===== config.mk =====
export PLATFORM = asap7
export DESIGN_NAME = trace_uart_tx
export DESIGN_NICKNAME = d
export VERILOG_FILES = /design/src/rtl/trace_uart_tx_pkg.sv /design/src/rtl/trace_uart_tx_byte.sv /design/src/rtl/trace_uart_tx.sv
export SDC_FILE = /design/constraint.sdc
export NUM_CORES = 1
export LEC_CHECK = 0
export BUFFER_PORTS_ARGS = -buffer_cell BUFx2_ASAP7_75t_R
export CAP_MARGIN = 0
export CORE_MARGIN = 1.5
export CORE_UTILIZATION = 45
export CORNER = BC
export DETAILED_ROUTE_END_ITERATION = 7
export HOLD_SLACK_MARGIN = 5.0
export SLEW_MARGIN = 20
export SYNTH_ARGS = -nofsm -noshare
export SYNTH_HDL_FRONTEND = slang
export SYNTH_SLANG_ARGS = --single-unit

===== constraint.sdc =====
# times in ps, capacitances in fF
create_clock -name clk -period 480 [get_ports clk]
set_input_delay 48 -clock clk [delete_from_list [all_inputs] [get_ports clk]]
set_output_delay 48 -clock clk [all_outputs]
set_load 0.5 [all_outputs]

===== src/rtl/trace_uart_tx_pkg.sv =====
// -----------------------------------------------------------------------------
// trace_uart_tx_pkg
// Types and constants shared by the trace UART readout:
//   SYNC_BYTE / FRAME_BYTES - frame layout constants
//   state_e                 - FSM state encoding (sequencer and byte transmitter)
//   sample_t                - 48-bit FIFO word {I[31:16], R[31:16], P[31:16]}
//   frame_checksum()        - XOR of the six data bytes of a sample
//   frame_byte()            - byte at a given index of the 8-byte frame
// -----------------------------------------------------------------------------
package trace_uart_tx_pkg;

    localparam logic [7:0] SYNC_BYTE   = 8'hA5;
    localparam int         FRAME_BYTES = 8;

    typedef enum logic [2:0] {
        ST_IDLE,
        ST_LOAD,
        ST_START,
        ST_DATA,
        ST_STOP
    } state_e;

    typedef logic [47:0] sample_t;

    function automatic logic [7:0] frame_checksum(input sample_t w);
        return w[47:40] ^ w[39:32] ^ w[31:24] ^ w[23:16] ^ w[15:8] ^ w[7:0];
    endfunction

    // Frame order: sync, I hi, I lo, R hi, R lo, P hi, P lo, checksum.
    function automatic logic [7:0] frame_byte(input sample_t w,
                                              input logic [7:0] chk,
                                              input logic [2:0] idx);
        case (idx)
            3'd0:    return SYNC_BYTE;
            3'd1:    return w[47:40];
            3'd2:    return w[39:32];
            3'd3:    return w[31:24];
            3'd4:    return w[23:16];
            3'd5:    return w[15:8];
            3'd6:    return w[7:0];
            default: return chk;
        endcase
    endfunction

endpackage


===== src/rtl/trace_uart_tx_byte.sv =====
// -----------------------------------------------------------------------------
// uart_byte_tx
// Sends one 8N1 byte (start 0, 8 data bits LSB first, stop 1) on txd_o.
//   clk      - system clock
//   rst      - asynchronous active-high reset; forces txd_o high
//   start_i  - request to send data_i; accepted while ready_o is high
//   data_i   - byte to send
//   ready_o  - high when idle, and in the last cycle of a stop bit so the next
//              byte can follow with no idle time on the line
//   txd_o    - serial output, registered, idle high
// -----------------------------------------------------------------------------
module uart_byte_tx
    import trace_uart_tx_pkg::*;
#(
    parameter int CLKS_PER_BIT = 868
) (
    input  logic       clk,
    input  logic       rst,
    input  logic       start_i,
    input  logic [7:0] data_i,
    output logic       ready_o,
    output logic       txd_o
);

    localparam int             TW        = (CLKS_PER_BIT > 1) ? $clog2(CLKS_PER_BIT) : 1;
    localparam logic [TW-1:0]  TICK_LAST = TW'(CLKS_PER_BIT - 1);

    state_e          state_q, state_d;
    logic [TW-1:0]   tick_q,  tick_d;
    logic [2:0]      bit_q,   bit_d;
    logic [7:0]      shift_q, shift_d;
    logic            txd_q,   txd_d;
    logic            tick_last;

    assign tick_last = (tick_q == TICK_LAST);
    assign ready_o   = (state_q == ST_IDLE) || ((state_q == ST_STOP) && tick_last);
    assign txd_o     = txd_q;

    // NOTE: every variable gets its hold value first so no path leaves it
    // unassigned; that is what keeps this block free of inferred latches.
    always_comb begin
        state_d = state_q;
        bit_d   = bit_q;
        shift_d = shift_q;
        txd_d   = txd_q;
        tick_d  = tick_last ? '0 : tick_q + 1'b1;

        unique case (state_q)
            ST_IDLE: begin
                tick_d = '0;
                if (start_i) begin
                    state_d = ST_START;
                    shift_d = data_i;
                    txd_d   = 1'b0;
                end
            end
            ST_START: begin
                if (tick_last) begin
                    state_d = ST_DATA;
                    bit_d   = '0;
                    txd_d   = shift_q[0];
                end
            end
            ST_DATA: begin
                if (tick_last) begin
                    if (bit_q == 3'd7) begin
                        state_d = ST_STOP;
                        txd_d   = 1'b1;
                    end else begin
                        bit_d   = bit_q + 1'b1;
                        shift_d = {1'b0, shift_q[7:1]};
                        txd_d   = shift_q[1];
                    end
                end
            end
            ST_STOP: begin
                if (tick_last) begin
                    // A waiting byte starts on the edge that ends this stop bit.
                    if (start_i) begin
                        state_d = ST_START;
                        shift_d = data_i;
                        txd_d   = 1'b0;
                    end else begin
                        state_d = ST_IDLE;
                    end
                end
            end
            default: state_d = ST_IDLE;
        endcase
    end

    // NOTE: state registers use non-blocking assignments so every flop samples
    // the values from before the edge, independent of block ordering.
    always_ff @(posedge clk or posedge rst) begin
        if (rst) begin
            state_q <= ST_IDLE;
            tick_q  <= '0;
            bit_q   <= '0;
            shift_q <= '0;
            txd_q   <= 1'b1;
        end else begin
            state_q <= state_d;
            tick_q  <= tick_d;
            bit_q   <= bit_d;
            shift_q <= shift_d;
            txd_q   <= txd_d;
        end
    end

endmodule


===== src/rtl/trace_uart_tx.sv =====
// -----------------------------------------------------------------------------
// trace_uart_tx
// Samples the integer parts of the core's Q16.16 outputs every DECIM enabled
// cycles into a small frame FIFO and sends each sample as an 8-byte frame
// (A5, I hi/lo, R hi/lo, P hi/lo, XOR checksum) over an 8N1 UART.
//   clk       - system clock
//   go        - asynchronous active-high reset (shared with the core)
//   I1/R1/Pt  - core outputs, Q16.16 unsigned; only [31:16] is kept
//   enable    - sampling enable, level-sensitive
//   txd       - UART serial output, idle high
//   busy      - high while a frame is being shifted out
//   overflow  - sticky, set when a sample is dropped on a full FIFO
//   frame_cnt - frames fully transmitted, wraps
// -----------------------------------------------------------------------------
module trace_uart_tx
    import trace_uart_tx_pkg::*;
#(
    parameter int CLKS_PER_BIT = 868,
    parameter int DECIM        = 2048,
    parameter int DEPTH        = 16
) (
    input  logic        clk,
    input  logic        go,
    input  logic [31:0] I1,
    input  logic [31:0] R1,
    input  logic [31:0] Pt,
    input  logic        enable,
    output logic        txd,
    output logic        busy,
    output logic        overflow,
    output logic [15:0] frame_cnt
);

    localparam int            AW        = $clog2(DEPTH);
    localparam int            DW        = (DECIM > 1) ? $clog2(DECIM) : 1;
    localparam logic [DW-1:0] DEC_LAST  = DW'(DECIM - 1);
    localparam logic [2:0]    IDX_LAST  = 3'(FRAME_BYTES - 1);

    // Decimation and capture
    logic [DW-1:0] dec_q, dec_d;
    logic          strobe_q, strobe_d;
    logic          overflow_q, overflow_d;

    // Frame FIFO; the extra pointer bit tells full from empty.
    sample_t       mem_q [DEPTH];
    logic [AW:0]   wr_ptr_q, rd_ptr_q;
    logic          fifo_empty, fifo_full, push, pop;
    sample_t       fifo_head, sample_word;

    // Frame sequencer
    state_e        state_q, state_d;
    logic [2:0]    idx_q, idx_d;
    sample_t       word_q, word_d;
    logic [7:0]    chk_q, chk_d;
    logic          busy_q, busy_d;
    logic [15:0]   frame_cnt_q, frame_cnt_d;

    logic          byte_start, byte_ready;
    logic [7:0]    byte_data;

    // Fractional bits of the inputs are never transmitted.
    logic          unused_frac;
    assign unused_frac = ^{I1[15:0], R1[15:0], Pt[15:0]};

    assign sample_word = {I1[31:16], R1[31:16], Pt[31:16]};
    assign fifo_head   = mem_q[rd_ptr_q[AW-1:0]];
    assign fifo_empty  = (wr_ptr_q == rd_ptr_q);
    assign fifo_full   = (wr_ptr_q[AW] != rd_ptr_q[AW]) &&
                         (wr_ptr_q[AW-1:0] == rd_ptr_q[AW-1:0]);

    // The strobe is registered, so the word is taken one edge after the wrap.
    always_comb begin
        dec_d      = dec_q;
        strobe_d   = 1'b0;
        if (enable) begin
            strobe_d = (dec_q == DEC_LAST);
            dec_d    = (dec_q == DEC_LAST) ? '0 : dec_q + 1'b1;
        end
        push       = strobe_q && (!fifo_full || pop);
        overflow_d = overflow_q | (strobe_q && !push);
    end

    // While a frame is on the line the sequencer waits in ST_DATA; the bit
    // level START/DATA/STOP phases live in the byte transmitter.
    always_comb begin
        state_d     = state_q;
        idx_d       = idx_q;
        word_d      = word_q;
        chk_d       = chk_q;
        busy_d      = busy_q;
        frame_cnt_d = frame_cnt_q;
        pop         = 1'b0;
        byte_start  = 1'b0;
        byte_data   = SYNC_BYTE;

        unique case (state_q)
            ST_IDLE: begin
                if (!fifo_empty) state_d = ST_LOAD;
            end
            ST_LOAD: begin
                pop        = 1'b1;
                word_d     = fifo_head;
                chk_d      = frame_checksum(fifo_head);
                idx_d      = '0;
                busy_d     = 1'b1;
                byte_start = 1'b1;
                state_d    = ST_DATA;
            end
            ST_DATA: begin
                if (byte_ready) begin
                    if (idx_q != IDX_LAST) begin
                        idx_d      = idx_q + 1'b1;
                        byte_start = 1'b1;
                        byte_data  = frame_byte(word_q, chk_q, idx_q + 1'b1);
                    end else begin
                        frame_cnt_d = frame_cnt_q + 16'd1;
                        busy_d      = 1'b0;
                        state_d     = ST_IDLE;
                    end
                end
            end
            default: state_d = ST_IDLE;
        endcase
    end

    always_ff @(posedge clk or posedge go) begin
        if (go) begin
            dec_q       <= '0;
            strobe_q    <= 1'b0;
            overflow_q  <= 1'b0;
            wr_ptr_q    <= '0;
            rd_ptr_q    <= '0;
            state_q     <= ST_IDLE;
            idx_q       <= '0;
            word_q      <= '0;
            chk_q       <= '0;
            busy_q      <= 1'b0;
            frame_cnt_q <= '0;
        end else begin
            dec_q       <= dec_d;
            strobe_q    <= strobe_d;
            overflow_q  <= overflow_d;
            wr_ptr_q    <= wr_ptr_q + (AW + 1)'(push);
            rd_ptr_q    <= rd_ptr_q + (AW + 1)'(pop);
            state_q     <= state_d;
            idx_q       <= idx_d;
            word_q      <= word_d;
            chk_q       <= chk_d;
            busy_q      <= busy_d;
            frame_cnt_q <= frame_cnt_d;
        end
    end

    // NOTE: the FIFO storage has no reset; the pointers alone decide which
    // entries are valid, and leaving the array unreset lets it map to RAM.
    always_ff @(posedge clk) begin
        if (push) mem_q[wr_ptr_q[AW-1:0]] <= sample_word;
    end

    uart_byte_tx #(
        .CLKS_PER_BIT (CLKS_PER_BIT)
    ) u_byte_tx (
        .clk     (clk),
        .rst     (go),
        .start_i (byte_start),
        .data_i  (byte_data),
        .ready_o (byte_ready),
        .txd_o   (txd)
    );

    assign busy      = busy_q;
    assign overflow  = overflow_q;
    assign frame_cnt = frame_cnt_q;

endmodule


* Yosys cells after proc, flatten, opt, wreduce, memory -nomap -nowiden
Memories as Yosys holds them, arrays and structs flattened.
Cells that the tools add are included.
** Storage, ports and cells
- Register bits after elaboration :: 127
- Bits in writable memories :: 768
- Input port bits :: 99
- Output and inout port bits :: 19
- Word-level logic and storage cells :: 128
- Memories :: 1
** Operators by class
- Add/subtract/negate cells :: 7
- Eq/ne operators :: 28
- Multiplexer cells :: 46
- Bitwise logic cells :: 7
- Reduce and logical (&&, ||, !) cells :: 23
** Memory list
- mem_q :: words 16, width 48, read ports 1, clocked after memory_dff 0, write ports 1, line trace_uart_tx.sv:45 : sample_t mem_q [DEPTH];
** Operators by type and width (number)
- $mux W8 :: 7
- $pmux W8 S7 :: 1
- $xor A8 B8 Y8 :: 5
- $mux W3 :: 13
- $pmux W8 S3 :: 1
- $mux W10 :: 2
- $add A16 B1 Y16 const B :: 1
- $eq A3 B2 Y1 const B :: 5
- $eq A3 B3 Y1 const B :: 5
- $mux W1 :: 13
- $ne A2 B2 Y1 const B :: 6
- $pmux W3 S2 :: 2
- $pmux W3 S4 :: 1
- $reduce_and A3 Y1 :: 4
- $reduce_and A4 Y1 :: 3
- $add A11 B1 Y11 const B :: 1
- $eq A11 B11 Y1 const B :: 1
- $mux W11 :: 1
- $add A10 B1 Y10 const B :: 1
- $add A5 B1 Y5 :: 2
- $eq A10 B10 Y1 const B :: 1
- $logic_not A3 Y1 :: 3
- $pmux W3 S3 :: 1
- $ne A2 B1 Y1 const B :: 4
- 18 further kinds :: 27

* Logic depth before layout (Yosys ltp)
Gate-level depths: netlist of the first run.
- Depth after elaboration :: 9
- Gate-level depth with buffers :: 11
- Depth with buffers taken out :: 8

* By module
A second synthesis of the first run with hierarchy kept.
** Second synthesis, totals
- Cells, all modules :: 4608
- Area, all modules :: 607.213 um2
** By module, submodules not included
- trace_uart_tx :: instances 1, cells each 4464, area an instance 586.160 um2, seq. area each 262.236 um2
- uart_byte_tx :: instances 1, cells each 144, area an instance 21.054 um2, seq. area each 9.477 um2

* Least setup slack after synthesis of the first run
OpenSTA, ideal clock, no wires.
- Kind :: register -> register
- Start :: register u_byte_tx.tick_q[0]
- End :: register frame_cnt_q[15], in the netlist frame_cnt[15]
- Library setup time :: 15.2 ps
- Data arrival time :: 260.0 ps
- Data required time :: 464.8 ps
- Setup slack :: 204.9 ps
- Stages on the path, launching flop included :: 10
- Buffers on the path :: 1
- Clock period less this slack :: 275.1 ps
- Cells stage by stage :: DFFASRHQNx1 OR2x2 OR5x1 OA21x2 OR2x2 OR4x1 BUFx3 OR3x1 OR3x1 XNOR2x1
** On the way
- Longest elaborated chain between the ends :: 4
** Ends and longest elaborated chain
- start: declaration :: line trace_uart_tx_byte.sv:29 : logic [TW-1:0] tick_q, tick_d;
- start signal: assignment :: line trace_uart_tx_byte.sv:103 : tick_q <= tick_d;
- $eq A10 B10 Y1 :: line trace_uart_tx_byte.sv:35 : assign tick_last = (tick_q == TICK_LAST);
- $logic_and A1 B1 Y1 :: line trace_uart_tx_byte.sv:36 : assign ready_o = (state_q == ST_IDLE) || ((state_q == ST_STOP) && tick_last);
- $logic_or A1 B1 Y1 :: line trace_uart_tx_byte.sv:36
- $reduce_and A3 Y1 (no line)
- end signal: assignment :: line trace_uart_tx.sv:150 : frame_cnt_q <= frame_cnt_d;
- end: declaration :: line trace_uart_tx.sv:56 : logic [15:0] frame_cnt_q, frame_cnt_d;
No other way between the ends.
A chain may end at the register's enable or synchronous reset.

* Worst setup path after layout of the first run
- Start :: register rd_ptr_q[0]
- End :: register chk_q[2]
** On the way
- Longest elaborated chain between the ends :: 6
** Ends and longest elaborated chain
- start: declaration :: line trace_uart_tx.sv:46 : logic [AW:0] wr_ptr_q, rd_ptr_q;
- start signal: assignment :: line trace_uart_tx.sv:144 : rd_ptr_q <= rd_ptr_q + (AW + 1)'(pop);
- $mem_v2 Z16 W48 (*)
- $xor A8 B8 Y8 (4 in series) :: line trace_uart_tx_pkg.sv:26 : return w[47:40] ^ w[39:32] ^ w[31:24] ^ w[23:16] ^ w[15:8] ^ w[7:0];
- $xor A8 B8 Y8 (*) :: line trace_uart_tx_pkg.sv:26
- end signal: assignment :: line trace_uart_tx.sv:148 : chk_q <= chk_d;
- end: declaration :: line trace_uart_tx.sv:54 : logic [7:0] chk_q, chk_d;
Mark *: on every way between the ends. The rest lies on a longest branch, timed or not.

==> out/results.txt, run 1 <==
Pwr per Cell Area: 15100 mW/mm^2
Non-filler cells, final: 5054
Num CTS Buffers: 48
Transition time of the tightest slew-check pin: 260 ps
Worst R2R End: chk_q[2]
Overall die area: 0.00157 mm^2
CTS tree: built
Clock Tree Buf Depth: 3
Cell area after synthesis: 604 um^2
Port bufs: 69
Tmin final: 401 ps
Net Sw Frac: 0.348
Antenna Diode Count: 0
Cell Count Post-Placement: 4829
Combinational fraction of design power: 0.449
Clock Latency Late Sink: 84 ps
Core area: 0.00133 mm^2
Net load switching power: 3360 uW
Max-slew violations: 0
Total congestion overflow: 0
Synth cell types: 37
Hold Path Depth: 3
Drt drc: 0
Syn. warnings: 1
CP Data Required Time: 546 ps
Die X: 39.6 um
Max cap viols: 0
R2r worst-path depth: 10
Tcrit/Tclk final: 0.836
FF-to-FF setup slack: 79 ps
Avg Inst Size Synth: 0.132 um^2
Num ports: 118
Hold Path Class: in -> reg
Worst Hold End: mem_q[11][21]
Status: completed
Area grow syn2layout: 5.95%
Initial DRC count: 849
Critical-path maximum fanout: 67
CTS sink count: 894
Via Count: 40016
Int Power: 6300 uW
Hold_buf cts: 133
Setup bufs post-CTS: 0
Seq pwr share: 0.321
Nets@finish: 4775
Root Driver: BUFx8
Fin area: 639 um^2
CTS resizes: 0
Chip height: 39.6 um
Routed vias/inst: 7.92
Routed len/inst: 2.71 um
Drt pass-1 iters: 4
Fmax: 2490 MHz
Detailed placement HPWL: 8.23 mm
M4 routed WL: 945 um
Reg-to-reg critical path startpoint: rd_ptr_q[0]
Largest net degree at the start of global routing: 80
Row Count: 135
Final hold vios: 0
Relative slew slack: 0.186
Worst slack, placed: 95.9 ps
Cells after Synth: 4581
M2 WL: 6.07 mm
Clock skew: 11.3 ps
HP Start: R1[21]
Clk slew on worst S/H paths: 15 ps
Worst vdd ir: 6.04 mV
Initial core utilization: 0.453
First-pass GRT wire length: 20.2 mm
CP Launch Type: flip-flop
Leak: 0.419 uW
Worst setup margin: 78.9 ps
Post-route ant nets: 0
GRT Overall Usage: 0.101
Number of global-route vias before repair: 34086
CP Data Arrival Time: 467 ps
Register area share after synthesis: 0.450
CTS H-Tree Depth: 2
FF+latch count, synth: 894
Crit end category: flip-flop
DRT Wirelength: 13.7 mm
DP Area: 608 um^2
Clock Power Share: 0.230
Setup tns final: 0 ps
RSZ-0062 raised after global routing: false
Crit Path Class: reg -> reg
Share of post-route cells with drive strength above 1: 0.218
Endpoints failing setup: 0
Routability cong.: 0.563
DR WL M3: 6.46 mm
## cell usage after synthesis, drive strengths merged
library cell     n  share of area
AND2           320          0.046
AND3            84          0.012
AND4             2        0.00034
AND5             7         0.0014
AO21          1077           0.16
AO211            1        0.00039
AO22            65          0.014
AO221            2        0.00048
AO32             3        0.00058
AOI21           38         0.0073
AOI211          16         0.0046
AOI22           60          0.014
AOI221           8         0.0027
BUF            388          0.048
DFFASRHQN      126          0.079
DFFHQN         768           0.37
INV            175          0.013
NAND2          179          0.026
NOR2           783           0.11
NOR3             2        0.00053
OA21            59          0.010
OA211          140          0.027
OA22             8         0.0019
OA222            6         0.0017
OAI21           25         0.0048
OAI22           14         0.0034
OR2             27         0.0039
OR3            132          0.019
OR4             12         0.0020
OR5              2        0.00039
TIEHI            1       0.000072
XNOR2           40          0.011
XOR2            11         0.0029
## worst max-delay path by stage
stage | from | endpoint
global placement | rd_ptr_q[1] | mem_q[3][16]
CTS | rd_ptr_q[1] | mem_q[3][16]
finish | rd_ptr_q[0] | chk_q[2]
floorplan | go | u_byte_tx.txd_o
detailed placement | rd_ptr_q[1] | mem_q[3][16]
global route | rd_ptr_q[1] | mem_q[3][17]
## registers in the layout, summed over array words and instances, names as in the netlist
register           cells
u_byte_tx.bit_q        3
state_q                2
u_byte_tx.txd_o        1
busy                   1
strobe_q               1
overflow               1
chk_q                  8
frame_cnt             16
mem_q                768
u_byte_tx.tick_q      10
u_byte_tx.state_q      3
u_byte_tx.shift_q      8
rd_ptr_q               5
idx_q                  3
wr_ptr_q               5
word_q                48
dec_q                 11
## final cells by class
cell class | instances | area [um^2]
clock buffers | 73 | 19.6
clock inverters | 17 | 1.81
fillers | 6723 | 693
inverters | 175 | 7.76
multi-input cells | 3123 | 297
flip-flops and latches | 894 | 272
well taps | 338 | 9.86
tie cells | 126 | 5.51
repair buffers | 308 | 26.4
## power by group through the flow
stage / clock network (uW) / registers (uW) / logic (uW)
6_report: 2220 / 3100 / 4340
5_1_grt: 2320 / 3100 / 4490
4_1_cts: 2240 / 3100 / 4290
3_5_place_dp: 0 / 3190 / 4260
3_3_place_gp: 0 / 3190 / 4250
2_1_floorplan: 0 / 3150 / 3700
## critical path, cell delays in order (launching register included)
cell and delay (ps):
DFFASRHQNx1 58, BUFx6f 27, BUFx6f 24, AND2x2 43, AO21x1 17, AO22x1 19
OR3x1 31, OA211x2 40, OR4x1 32, AND5x1 21, AOI221x1 11
## cell families (layout without fill, tap and decap cells)
| family | Yosys count | after routing | share of synthesized area |
|---|---|---|---|
| AND/OR/NAND/NOR | 1550 | 1550 | 0.226 |
| AO/OA/AOI/OAI | 1522 | 1522 | 0.250 |
| flip-flops | 894 | 894 | 0.450 |
| buffers and inverters | 563 | 573 | 0.0606 |
| XOR/XNOR | 51 | 51 | 0.0136 |
| other | 1 | 126 | 0.0000725 |
## layer usage
layer / global-route usage / share of wire / up-vias
M7: 0 / 0 / -
M3: 0.200 / 0.47 / 1698
M5: 0.0125 / 0.016 / 2
M1: - / - / 15424
M2: 0.264 / 0.44 / 22753
M6: 0 / 0.000073 / 0
M4: 0.0160 / 0.069 / 139
## through the flow
stage               hold slack [ps]  total power [uW]   util
global placement               38.3              7440  0.456
global route                   5.15              9910  0.480
finish                         10.9              9660  0.480
detailed placement             39.1              7450  0.456
floorplan                      36.7              6850      -
CTS                            5.02              9640  0.480
## cells in the final DEF, fill, tap and decap left out, types with 59 or more instances in the layout
| master | instances |
|---|---|
| INVx1 | 171 |
| NAND2x1 | 178 |
| NOR2x1 | 781 |
| TIEHIx1 | 126 |
| AOI22x1 | 60 |
| OA211x2 | 140 |
| AND3x1 | 75 |
| AO22x1 | 65 |
| BUFx2 | 209 |
| DFFHQNx1 | 768 |
| OA21x2 | 59 |
| AO21x1 | 1077 |
| DFFASRHQNx1 | 126 |
| BUFx3 | 66 |
| AND2x2 | 314 |
| OR3x1 | 132 |
(Power assumes the default switching activity.)
==> run 2: changes to the inputs <==
--- a/config.mk
+++ b/config.mk
@@ -12,6 +12,7 @@
 export CORNER = BC
 export DETAILED_ROUTE_END_ITERATION = 7
 export HOLD_SLACK_MARGIN = 5.0
+export PLACE_DENSITY = 0.65
 export SLEW_MARGIN = 20
 export SYNTH_ARGS = -nofsm -noshare
 export SYNTH_HDL_FRONTEND = slang
==> constraint.sdc (replaced) <==
# times in ps, capacitances in fF
create_clock -name clk -period 355 [get_ports clk]
set_input_delay 35.5 -clock clk [delete_from_list [all_inputs] [get_ports clk]]
set_output_delay 35.5 -clock clk [all_outputs]
set_load 0.5 [all_outputs]
==> run 2 against run 1 <==
Effect of this change: cell count up 2.2%; register-to-register slack got worse by 72 ps; first-iteration DRC count increased by 16%; clock-buffer cell count fell by 2; maximum frequency increased by 15%; setup slack worse by 72 ps.
==> out/results.txt, run 2 (same netlist as run 1, synthesis figures left out) <==
M4 routed WL: 1.00 mm
GRT Overall Usage: 0.0994
Number of flip-flops under the largest register name: 768
DR WL M3: 6.36 mm
Fmax: 2870 MHz
Critical-path maximum fanout: 28
CTS sink count: 894
Crit Path Class: reg -> reg
Crit end category: flip-flop
Max-slew violations: 0
Num ports: 118
Worst setup margin: 6.73 ps
Final hold vios: 0
Hold Path Class: in -> reg
Root Driver: BUFx8
CP Data Required Time: 423 ps
Leak: 0.430 uW
Area of the multi-input gates: 297 um^2
Total congestion overflow: 0
Routed len/inst: 2.60 um
Status: completed
Overall die area: 0.00157 mm^2
Most frequent cells in the layout: 1077 x AO21x1, 781 x NOR2x1, 768 x DFFHQNx1
Detailed placement HPWL: 8.47 mm
Setup bufs post-CTS: 0
Clk slew on worst S/H paths: 16 ps
Transition time of the tightest slew-check pin: 152 ps
Share of post-route cells with drive strength above 1: 0.236
Clock Latency Late Sink: 85 ps
Pwr per Cell Area: 19800 mW/mm^2
Largest net degree at the start of global routing: 80
Routed vias/inst: 7.79
Nets@finish: 4891
Initial core utilization: 0.453
CP Launch Type: flip-flop
Row Count: 135
Worst R2R End: mem_q[8][9]
Worst Hold End: mem_q[15][33]
Die X: 39.6 um
Relative slew slack: 0.525
Seq. cell area: 272 um^2
Worst vdd ir: 7.73 mV
Worst slack, placed: 20.9 ps
Commonest non-fill, non-tap cell in the layout: AO21x1
Clock skew: 11.2 ps
Clock Tree Buf Depth: 3
Fin area: 649 um^2
CTS resizes: 0
Endpoints failing setup: 0
# fillers: 6676
CTS H-Tree Depth: 2
Post-route ant nets: 0
Area grow syn2layout: 7.60%
CTS tree: built
Setup tns final: 0 ps
Initial DRC count: 987
Core area: 0.00133 mm^2
DP Area: 615 um^2
Antenna Diode Count: 0
RSZ-0062 raised after global routing: false
M2 WL: 5.80 mm
Num CTS Buffers: 47
Tot Pwr: 12900 uW
CP Data Arrival Time: 416 ps
Drt drc: 0
Drt pass-1 iters: 4
Tcrit/Tclk final: 0.981
DRT Wirelength: 13.4 mm
First-pass GRT wire length: 20.0 mm
Chip height: 39.6 um
Routability cong.: 0.584
Tmin final: 348 ps
Number of global-route vias before repair: 34678
Post-layout util: 0.487
HP Start: I1[17]
Port bufs: 69
Reg-to-reg critical path startpoint: rd_ptr_q[1]
FF-to-FF setup slack: 7 ps
R2r worst-path depth: 10
Via Count: 40256
Hold Path Depth: 4
Max cap viols: 0
run 2: cell count changes in the layout (fill, tap and decap cells not counted), sizes merged:
cell / change
BUF: +115
INV: -1
CKINVDC: -1
run 2: how the worst max path moves through the flow:
| stage | from | end | slack, ps | depth (start not counted) |
|---|---|---|---|---|
| global placement | rd_ptr_q[1] | chk_q[5] | 23 | 8 |
| global route | rd_ptr_q[1] | chk_q[5] | 2 | 8 |
| CTS | rd_ptr_q[1] | chk_q[5] | 16 | 8 |
| floorplan | u_byte_tx.tick_q[0] | frame_cnt[15] | 80 | 9 |
| finish | rd_ptr_q[1] | mem_q[8][9] | 7 | 10 |
| detailed placement | rd_ptr_q[1] | chk_q[5] | 21 | 8 |
run 2: through the flow:
stage                     hold slack (ps)  cells
after global placement               38.3   4885
after CTS                            5.02   5166
after floorplan                      36.7   4706
after global routing                 6.63   5167
after detailed placement             38.7   4885
final                                13.0   5167
run 2: metal layers:
metal | GRT usage | share of wire | vias up
M1 | - | - | 15652
M2 | 0.259 | 0.43 | 22644
M3 | 0.197 | 0.47 | 1820
M4 | 0.0125 | 0.075 | 140
M5 | 0.0153 | 0.019 | 0
M6 | 0 | 0 | 0
M7 | 0 | 0 | -
run 2: layout make-up:
type | instances | share of cell area
timing repair buffer | 425 | 0.0591
inverter | 175 | 0.0119
multi-input combinational | 3123 | 0.457
tap | 338 | 0.0152
tie | 126 | 0.00849
clock buffer | 71 | 0.0279
sequential | 894 | 0.418
clock inverter | 15 | 0.00202
run 2: critical path, stage by stage (launching register included):
cell and delay, ps:
DFFASRHQNx1 72, XNOR2x2 32, AND4x1 28, AO21x1 26, INVx1 12, AND3x1 24
AND2x4 33, BUFx6f 38, NOR2x1 11, AO21x1 12, BUFx2 13
run 2: what timing repair did:
action	4_1_cts	5_1_grt
hold buffers	195	0
endpoints found under the hold margin	829	0
endpoints found under the setup margin	0	1
run 2: power by group:
group	internal [uW]	switching, uW
Clock	1450	1380
Combinational	2940	2930
Sequential	4000	179
Total	8390	4490
==> run 3: changes to the inputs <==
==> constraint.sdc (replaced) <==
# times in ps, capacitances in fF
create_clock -name clk -period 355 [get_ports clk]
set_input_delay 17.75 -clock clk [delete_from_list [all_inputs] [get_ports clk]]
set_output_delay 17.75 -clock clk [all_outputs]
set_load 0.5 [all_outputs]
==> run 3 against run 2 <==
Effect of this change: the run now ends with slew limit unresolved; critical path depth grew 1; clock power increased by 4%; clock-buffer cell count is 5 higher; combinational power up 0.9%; critical endpoint is now chk_q[3].
==> out/results.txt, run 3 (same netlist as run 1, synthesis figures left out) <==
Most frequent cells in the layout: 1077 x AO21x1, 781 x NOR2x1, 768 x DFFHQNx1
Tmin final: 353 ps
Cell Count Post-Placement: 4910
Commonest non-fill, non-tap cell in the layout: AO21x1
Setup bufs post-CTS: 0
Worst setup startpoint: rd_ptr_q[0]
Row Count: 135
Overall die area: 0.00157 mm^2
Crit end category: flip-flop
Via Count: 40604
Int Power: 8530 uW
CP Launch Type: flip-flop
Tot Pwr: 13000 uW
CP Data Required Time: 427 ps
Worst setup margin: 1.63 ps
Total congestion overflow: 0
# fillers: 6721
Relative slew slack: -0.0406
Combinational fraction of design power: 0.454
Routed len/inst: 2.55 um
CTS H-Tree Depth: 2
Share of post-route cells with drive strength above 1: 0.249
Worst slack, placed: 38.3 ps
Endpoints failing setup: 0
FF-to-FF setup slack: 2 ps
Nets@finish: 4974
Pwr per Cell Area: 19800 mW/mm^2
Post-route ant nets: 0
Num ports: 118
Drt drc: 0
Number of flip-flops under the largest register name: 768
Clock Latency Late Sink: 83 ps
Routability cong.: 0.566
Initial core utilization: 0.453
Clock Power Share: 0.225
Max-slew violations: 35
Hold Path Class: in -> async
Drt pass-1 iters: 6
Port bufs: 69
CTS tree: built
Die X: 39.6 um
Clock Tree Buf Depth: 3
RSZ-0062 raised after global routing: false
Leak: 0.436 uW
Root Driver: BUFx8
Failing checks: slew limit
Core area: 0.00133 mm^2
Clock skew: 11.5 ps
Antenna Diode Count: 0
Routed vias/inst: 7.73
Net load switching power: 4510 uW
Reg-to-reg critical path startpoint: rd_ptr_q[0]
Area grow syn2layout: 8.84%
Seq pwr share: 0.320
Initial DRC count: 984
Clk slew on worst S/H paths: 16 ps
R2r worst-path depth: 11
Net Sw Frac: 0.346
Worst vdd ir: 7.93 mV
Fmax: 2830 MHz
Status: finished, violations left
Worst R2R End: chk_q[3]
GRT Overall Usage: 0.0995
Tcrit/Tclk final: 0.995
Num CTS Buffers: 48
Transition time of the tightest slew-check pin: 333 ps
Critical-path maximum fanout: 57
First-pass GRT wire length: 20.1 mm
Setup tns final: 0 ps
Number of global-route vias before repair: 35142
Detailed placement HPWL: 8.54 mm
Final hold vios: 0
CTS sink count: 894
Max cap viols: 0
DRT Wirelength: 13.4 mm
Largest net degree at the start of global routing: 93
Crit Path Class: reg -> reg
CP Data Arrival Time: 426 ps
Non-filler cells, final: 5251
Chip height: 39.6 um
run 3: what timing repair did:
action                                  in CTS  in global routing
hold buffers                               253                  0
endpoints found under the setup margin       0                  4
resized for setup                            0                  0
endpoints found under the hold margin      899                  0
run 3: area by class of cell:
cell class | instances | area (um^2) | share of cell area
clock buffer | 76 | 19.4 | 0.0295
clock inverter | 12 | 1.60 | 0.00244
inverter | 175 | 7.76 | 0.0118
multi-input combinational | 3123 | 297 | 0.452
sequential | 894 | 272 | 0.414
tap | 338 | 9.86 | 0.0150
tie | 126 | 5.51 | 0.00839
timing repair buffer | 507 | 44.3 | 0.0675
run 3: power by group through the flow:
stage                     combinational [uW]  sequential (uW)  clock (uW)
final                                   5920             4180        2940
after global routing                    6140             4180        3060
after CTS                               5880             4180        2960
after detailed placement                5820             4290           0
after global placement                  5810             4290           0
after floorplan                         5010             4260           0
run 3: worst max path at each step:
stage                     depth (start not counted)  slack, ps              end
final                                            11          2         chk_q[3]
after global routing                             11          6         chk_q[3]
after CTS                                         9         32         chk_q[4]
after detailed placement                         11         38         chk_q[0]
after global placement                           11         38         chk_q[2]
after floorplan                                   1          9  u_byte_tx.txd_o
run 3: metrics by stage:
stage / hold WS, ps / instance area [um^2] / utilization
3_3_place_gp: 32.6 / 617 / 0.463
3_5_place_dp: 32.5 / 617 / 0.463
6_report: 10.4 / 657 / 0.493
4_1_cts: 5.31 / 657 / 0.493
2_1_floorplan: 21.3 / 609 / -
5_1_grt: 7.91 / 657 / 0.493
run 3: worst max-delay path, cell delays in order, from the launching register on:
cell	delay, ps
DFFASRHQNx1	46
BUFx6f	21
BUFx6f	20
BUFx6f	28
NAND2x1	25
OA211x2	23
OR3x1	12
AO21x1	16
AND2x2	21
XNOR2x2	29
OR4x1	26
OA211x2	27
run 3: metal layers:
layer,wire length [um],vias to the layer above,share of wire,GRT usage
M1,-,15819,-,-
M2,5730,22738,0.43,0.259
M3,6390,1891,0.48,0.198
M4,1060,154,0.079,0.0152
M5,205,2,0.015,0.0119
M6,0,0,0,0
M7,0,-,0,0
